### config.mk
export PLATFORM = ihp-sg13g2
export DESIGN_NAME = biquad_cascade
export DESIGN_NICKNAME = d
export VERILOG_FILES = /design/src/rtl/biquad_cascade.sv
export SDC_FILE = /design/constraint.sdc
export NUM_CORES = 2
export LEC_CHECK = 0
export ABC_AREA = 1
export BUFFER_PORTS_ARGS = -buffer_cell sg13g2_buf_4
export CAP_MARGIN = 10
export CORE_MARGIN = 25
export CORE_UTILIZATION = 65
export CTS_BUF_LIST = sg13g2_buf_8 sg13g2_buf_16
export CTS_CLUSTER_SIZE = 5
export DETAILED_ROUTE_END_ITERATION = 8
export HOLD_SLACK_MARGIN = 0.06
export PLACE_DENSITY = 0.82
export SLEW_MARGIN = 10
export SYNTH_ARGS = -nofsm -noshare
export SYNTH_HDL_FRONTEND = slang
export SYNTH_SLANG_ARGS = --single-unit
### constraint.sdc
create_clock -name clk -period 12.75 [get_ports clk]
set_input_delay 0 -clock clk [delete_from_list [all_inputs] [get_ports clk]]
set_output_delay 0 -clock clk [all_outputs]
set_load 0.1 [all_outputs]
### src/rtl/biquad_cascade.sv
// Cascade of direct-form-II biquad sections sharing one multiplier and one accumulator.
// Each section takes six cycles; the result is registered on yk with a one-cycle done pulse.
module biquad_cascade #(
  parameter int unsigned N        = 16,
  parameter int unsigned FRAC     = 8,
  parameter int unsigned SECTIONS = 2
) (
  input  logic                          clk,
  input  logic                          reset,
  input  logic                          start,
  input  logic signed [N-1:0]           uk,
  input  logic                          coef_we,
  input  logic [$clog2(5*SECTIONS)-1:0] coef_addr,
  input  logic signed [N-1:0]           coef_data,
  input  logic                          clr_state,
  output logic                          busy,
  output logic                          done,
  output logic signed [N-1:0]           yk,
  output logic                          ovf
);

  localparam int unsigned AW   = $clog2(5*SECTIONS);
  localparam int unsigned SW   = (SECTIONS > 1) ? $clog2(SECTIONS) : 1;
  localparam int unsigned NC   = 5*SECTIONS;
  localparam int unsigned AccW = N + 4;
  localparam int unsigned PW   = 2*N;

  typedef enum logic [1:0] {StIdle, StRun, StDone} state_e;

  state_e                 state_q;
  logic [2:0]             ph_q;
  logic [SW-1:0]          sec_q;
  logic [AW-1:0]          cbase_q;
  logic signed [N-1:0]    coef_q [NC];
  logic signed [N-1:0]    f1_q [SECTIONS];
  logic signed [N-1:0]    f2_q [SECTIONS];
  logic signed [N-1:0]    x_q;
  logic signed [N-1:0]    f_q;
  logic signed [AccW-1:0] acc_q;

  logic signed [N-1:0]    mc, md;
  logic signed [PW-1:0]   prod, prod_sh;
  logic signed [AccW-1:0] pterm, sum_add, sum_sub;

  function automatic logic fits(input logic signed [AccW-1:0] v);
    return v[AccW-1:N-1] == {(AccW-N+1){v[AccW-1]}};
  endfunction

  function automatic logic signed [N-1:0] sat(input logic signed [AccW-1:0] v);
    if (fits(v)) return v[N-1:0];
    else if (v[AccW-1]) return {1'b1, {(N-1){1'b0}}};
    else return {1'b0, {(N-1){1'b1}}};
  endfunction

  // Operand selection for the single shared multiplier, keyed by phase.
  always_comb begin
    mc = '0;
    md = '0;
    case (ph_q)
      3'd1: begin mc = coef_q[cbase_q + AW'(3)]; md = f1_q[sec_q]; end
      3'd2: begin mc = coef_q[cbase_q + AW'(4)]; md = f2_q[sec_q]; end
      3'd3: begin mc = coef_q[cbase_q + AW'(1)]; md = f1_q[sec_q]; end
      3'd4: begin mc = coef_q[cbase_q + AW'(2)]; md = f2_q[sec_q]; end
      3'd5: begin mc = coef_q[cbase_q];          md = f_q;         end
      default: ;
    endcase
  end

  // Sign-extended operands make the low 2N bits of the unsigned product the signed product.
  assign prod    = {{N{mc[N-1]}}, mc} * {{N{md[N-1]}}, md};
  assign prod_sh = prod >>> FRAC;
  assign pterm   = prod_sh[AccW-1:0];
  assign sum_add = acc_q + pterm;
  assign sum_sub = acc_q - pterm;

  always_ff @(posedge clk) begin
    if (reset) begin
      state_q <= StIdle;
      ph_q    <= '0;
      sec_q   <= '0;
      cbase_q <= '0;
      x_q     <= '0;
      f_q     <= '0;
      acc_q   <= '0;
      busy    <= 1'b0;
      done    <= 1'b0;
      yk      <= '0;
      ovf     <= 1'b0;
      for (int i = 0; i < NC; i++) coef_q[i] <= (i % 5 == 0) ? N'(1 << FRAC) : '0;
      for (int s = 0; s < SECTIONS; s++) begin
        f1_q[s] <= '0;
        f2_q[s] <= '0;
      end
    end else begin
      done <= 1'b0;
      case (state_q)
        StIdle: begin
          if (coef_we && (32'(coef_addr) < NC)) coef_q[coef_addr] <= coef_data;
          if (clr_state) begin
            for (int s = 0; s < SECTIONS; s++) begin
              f1_q[s] <= '0;
              f2_q[s] <= '0;
            end
          end
          if (start) begin
            x_q     <= uk;
            state_q <= StRun;
            busy    <= 1'b1;
            ph_q    <= '0;
            sec_q   <= '0;
            cbase_q <= '0;
          end
        end
        StRun: begin
          ph_q <= ph_q + 3'd1;
          case (ph_q)
            3'd0: acc_q <= {{(AccW-N){x_q[N-1]}}, x_q};
            3'd1, 3'd2: acc_q <= sum_sub;
            3'd3: begin
              f_q   <= sat(acc_q);
              ovf   <= ovf | ~fits(acc_q);
              acc_q <= pterm;
            end
            3'd4: acc_q <= sum_add;
            3'd5: begin
              x_q          <= sat(sum_add);
              ovf          <= ovf | ~fits(sum_add);
              f2_q[sec_q]  <= f1_q[sec_q];
              f1_q[sec_q]  <= f_q;
              ph_q         <= '0;
              if (sec_q == SW'(SECTIONS - 1)) begin
                state_q <= StDone;
              end else begin
                sec_q   <= sec_q + SW'(1);
                cbase_q <= cbase_q + AW'(5);
              end
            end
            default: ph_q <= '0;
          endcase
        end
        StDone: begin
          yk      <= x_q;
          done    <= 1'b1;
          busy    <= 1'b0;
          state_q <= StIdle;
        end
        default: state_q <= StIdle;
      endcase
    end
  end

endmodule

After elaboration in Yosys (flattened, before gate mapping) --
Memory sizes are Yosys's and may differ from the RTL's. A register that Yosys moved wholly into a read port is not among the register bits. Cells that the tools add are included.
Operators by class: reduce and logical (&&, ||, !) cells 22, add/subtract/negate cells 9, bitwise logic cells 8, $mul 1, multiplexer cells 62, $lt $le $gt $ge 1, equal/unequal tests 13
Operators by type and width (number):
- 16-bit 2-to-1 mux | 13
- 16-bit case mux with 5 select lines | 1
- 20-bit case mux with 4 select lines | 1
- 16-bit case mux with 3 select lines | 1
- 16-bit OR reduction | 3
- 16-bit case mux with 2 select lines | 1
- 16-bit by 16-bit multiplier with 28-bit output | 1
- 1-bit 2-to-1 mux | 28
- 4-bit 2-to-1 mux | 6
- 20-bit adder | 1
- 20-bit subtractor | 1
- 2-bit AND reduction | 5
- 4-bit by 2-bit adder with 4-bit output, second input constant | 2
- 4-bit by 3-bit adder with 4-bit output, second input constant | 2
- 4-bit == test | 2
- 2-bit inequality test, second input constant | 4
- 4-bit case mux with 2 select lines | 1
- 3-bit by 2-bit == test with 1-bit output, second input constant | 2
- 3-bit == test, second input constant | 2
- 2-bit 2-to-1 mux | 3
- 3-bit 2-to-1 mux | 2
- 1-bit OR | 6
- 1-bit case mux with 2 select lines | 3
- 3-bit case mux with 2 select lines | 1
- 18 further kinds | 24
Storage, ports and cells: bits in registers 81, memories kept 3, bits in writable memories 224, output and inout port bits 19
Memory list:
- coef_q | words 10, width 16, read ports 5, clocked after Yosys merged registers in 1, write ports 10, line 34 | logic signed [N-1:0] coef_q [NC];
- f1_q | words 2, width 16, read ports 1, clocked after Yosys merged registers in 1, write ports 2, line 35 | logic signed [N-1:0] f1_q [SECTIONS];
- f2_q | words 2, width 16, read ports 1, clocked after Yosys merged registers in 1, write ports 2, line 36 | logic signed [N-1:0] f2_q [SECTIONS];

Logic depth before layout (Yosys ltp) --
depth in word-level cells 9, gate-level depth with buffers 82

Worst setup path before layout --
No wires, ideal clock.
path kind reg-to-reg, start reg cbase_q[0], end reg x_q[7], cell stages (with the launch flop) 63, library setup time 0.131 ns, arrival 5.388 ns, path slack 7.231 ns, data required time 12.619 ns, cells stage by stage dfrbpq_1 buf_16 buf_8 buf_16 buf_16 buf_16 buf_16 buf_16 buf_16 buf_16 buf_16 buf_16 buf_16 buf_16 nand2_1 o21ai_1 a221oi_1 a221oi_1 (+27 left out) nand3_1 nand2_2 nand2_2 nand2_2 nand3_1 nand2_2 nand2_2 nand2_2 nand2_1 xor2_1 nand2_1 nand2_2 buf_8 buf_16 nand2_1 nand2_2 nand2b_2 a21oi_2
Between the ends: cells in the longest elaborated chain, start to end 9, elaborated cells on any way between the ends 13, classes of those cells add/sub (5); mul (1); eq/ne (1); mux (5); memory (1)
Ends and longest elaborated chain:
- start, declared | line 33 | logic [AW-1:0] cbase_q;
- start signal, assigned | line 135 | cbase_q <= cbase_q + AW'(5);
- 4-bit by 2-bit adder with 4-bit output (tied with other cells) | line 63 | 3'd4: begin mc = coef_q[cbase_q + AW'(2)]; md = f2_q[sec_q]; end
- memory read 10 x 16 bit *
- 16-bit case mux with 5 select lines * | line 59 | case (ph_q)
- 16-bit by 16-bit multiplier with 28-bit output * | line 70 | assign prod = {{N{mc[N-1]}}, mc} * {{N{md[N-1]}}, md};
- 20-bit adder * | line 73 | assign sum_add = acc_q + pterm;
- 4-bit == test / 16-bit 2-to-1 mux (equally long branches) | line 46, 51
- 16-bit 2-to-1 mux * | line 50 | if (fits(v)) return v[N-1:0];
- 16-bit 2-to-1 mux * | line 116 | case (ph_q)
- 16-bit case mux with 2 select lines * | line 96 | case (state_q)
- end signal, assigned | line 106 | x_q <= uk;
- end signal, assigned | line 126 | x_q <= sat(sum_add);
- end, declared | line 37 | logic signed [N-1:0] x_q;
Mark *: on every way between the ends. The rest lies on a longest branch, timed or not. The select of a mux whose other input is x is not followed. A chain may end at the register's enable or synchronous reset.

Worst setup path in the final report --
start reg cbase_q[0], end reg x_q[9]
Same word-level chain as after synthesis.

==> metrics.cfg <==
[outcome]
status = finished, violations left
violations = max-fanout violations

[worst_setup_path]
cp_slowest_cell = buf_1
crit_family = simple AND/OR/NAND/NOR gates
worst_setup_path_start_kind = register
crit_top_cell = nand2_2
path_buf_inv = 8
path_class = reg2reg
critPathCaptureType = register
cp_max_fo = 8
max_stage_delay_ps = 270
critPathRequiredTime_ps = 12930
crit_arrival_ps = 7670

[drt]
wl_metal2_um = 63820
first_pass_iters = 5
vias = 34530
drtIter0Drc = 3070
wl_metal4_um = 14010
postRouteAntennaNets = 0
wl_per_cell_um = 26.15
wl_um = 143500
routed_via_density = 6.295
dr_wl_metal3_um = 65010
drcViolationCount = 0

[timing]
rsz0062_at_grt = no
worst_pin_slew_ps = 767.9
holdWs_ps = 260.1
min_period_over_period_pct = 58.71
relSlewSlack_pct = 69.37
finalHoldViolations = 0
drv_slew = 0
setup_viol = 0
drv_fanout = 1
worst_slack_ps = 5264
final.min_clock_period_ps = 7486
setup_tns_ps = 0
fmax_mhz = 133.6
finClkSkew_ps = 68.30

[logic_synthesis]
ys_seq_area_share_pct = 25.19
yosysUniqueCellTypes = 40
post-synth-top-area-cell = dfrbpq_1
synth_warnings = 3
avgSynthCellArea_um2 = 11.95
yosys-top-cells-area = dfrbpq_1, nand2_1, o21ai_1
synth-seq-cells = 310
synth_top_area_share_pct = 25.19
netlist_area_um2 = 60300
syn_inst = 5045

[power]
finalPower_mw = 2.820
seqPwrFrac_pct = 48.0
switching_power_mw = 0.5074
switching_share_pct = 17.99
p_leak_nw = 2071
clkPwrFrac_pct = 46.6
p_int_mw = 2.310
peakVddDrop_mv = 1.479
comb_power_share_pct = 5.4
power.density_nw_per_um2 = 43.91

[cts]
cts_resized = 0
clock-sinks = 310
clkLatencyLatePin_ps = 370
hold_buffers = 42
htreeDepth = 4
cts_root_buf = buf_16
path_clk_slew_ps = 20
numCtsBuffers = 79
cts_setup_buffers = 0
clk_path_buf_depth = 3
cts_tree = built

[flow_run]
cap_violations = 0

[global_route]
first_global_vias = 32220
grt_pass1_wl_um = 218400
antenna_found_initial = 0
overflow = 0
grt_usage_pct = 14.44
grt_start_max_net_pins = 17

[floorplanning]
fp.dieArea_um2 = 125700
core_um2 = 91880
die_w_um = 354.6
rows = 80
nWellTaps = 0
start_util_pct = 65.62
die-height_um = 354.6
io_pins = 60

[place]
dp_cells = 5346
io_buffer_count = 59
gp_congestion = 0.5654
dp_slack_ps = 5567
place_area_um2 = 59600
dp_hpwl_um = 112700

[layout]
area_growth_pct = 6.506
utilization_pct = 69.89
drive_above_1_share_pct = 6.655
diodes = 0
n_fill_cell = 4676
final_nets = 5526
postLayoutCellArea_um2 = 64220
final_common_cell = nand2_1
final_cell_mix = nand2_1, o21ai_1, inv_1, nor2_1, buf_1
final_cells = 5485

[min_path]
hp-class = in2reg

## worst min-delay path: cells and delay by family
family	cells	cell delay [ps]
buffers and inverters	3	500
AO/OA/AOI/OAI	1	70
## cell type report
cell class	instances	area, um^2	area share (%)
clock buffer	81	3674	5.721
inverter	486	2849	4.436
multi-input combinational	3866	36170	56.32
sequential	310	15190	23.65
tie	310	2250	3.503
timing repair buffer	432	4090	6.368
## metal layers
layer | up-vias | global-route usage [%] | share of wire, %
Metal2 | 15540 | 33.72 | 44
Metal1 | 16880 | - | -
Metal5 | - | 0.06742 | 0.43
Metal4 | 74 | 0.9436 | 9.8
Metal3 | 2045 | 24.00 | 45
## power groups by stage
stage	sequential (mW)	clock [mW]	combinational [mW]
after CTS	1.35	1.30	0.144
after global placement	1.36	0	0.133
after floorplan	1.35	0	0.118
after detailed placement	1.36	0	0.135
final	1.35	1.31	0.154
after global routing	1.35	1.36	0.168
## logic make-up (layout without fill, tap and decap cells)
family          Yosys count  count (layout)  synth area share (%)
xor+xnor                485             485                 11.68
other cells               1             310               0.01204
buf+inv                 868             999                 14.81
flops                   310             310                 25.19
simple gates           2282            2282                 30.41
compound gates         1099            1099                 17.89
## synth_stat cells
cell / number
nor2_1: 374
nor4_2: 1
inv_2: 28
nand3_1: 232
a21oi_2: 20
buf_2: 32
dfrbpq_1: 310
nand2_2: 106
o21ai_1: 599
buf_16: 37
nand4_1: 14
buf_4: 47
nand2b_1: 114
xor2_1: 245
nor2_2: 32
nor2b_1: 72
nand3b_1: 8
nor3_1: 20
and2_1: 94
tiehi: 1
or2_1: 6
buf_8: 92
nor4_1: 5
inv_8: 5
a21oi_1: 280
buf_1: 174
nand2_1: 1177
xnor2_1: 240
inv_4: 11
and3_1: 6
and2_2: 1
a221oi_1: 63
inv_16: 1
nand2b_2: 14
nor3_2: 1
a22oi_1: 70
or2_2: 1
inv_1: 441
a21o_1: 67
nor2b_2: 4
## final timing paths
path / startpoint / endpoint / slack (ps) / cells after the start
worst max-delay path: cbase_q[0] / x_q[9] / 5260 / 61
worst min-delay path: coef_data[12] / coef_q[5][12] / 260 / 4
worst max register to register: cbase_q[0] / x_q[9] / 5260 / 61
worst min register to register: f2_q[1][12] / f2_q[1][12] / 280 / 2
## flip-flops by register name (all words and copies together), names as in the netlist, named ones only
| register | cells |
|---|---|
| yk | 16 |
| coef_q | 160 |
| cbase_q | 4 |
| f2_q | 32 |
| done | 1 |
| state_q | 2 |
| f_q | 16 |
| acc_q | 20 |
| ovf | 1 |
| ph_q | 3 |
| f1_q | 32 |
| busy | 1 |
| sec_q | 1 |
| x_q | 16 |
Note: power is estimated with default switching activity, not from simulation.
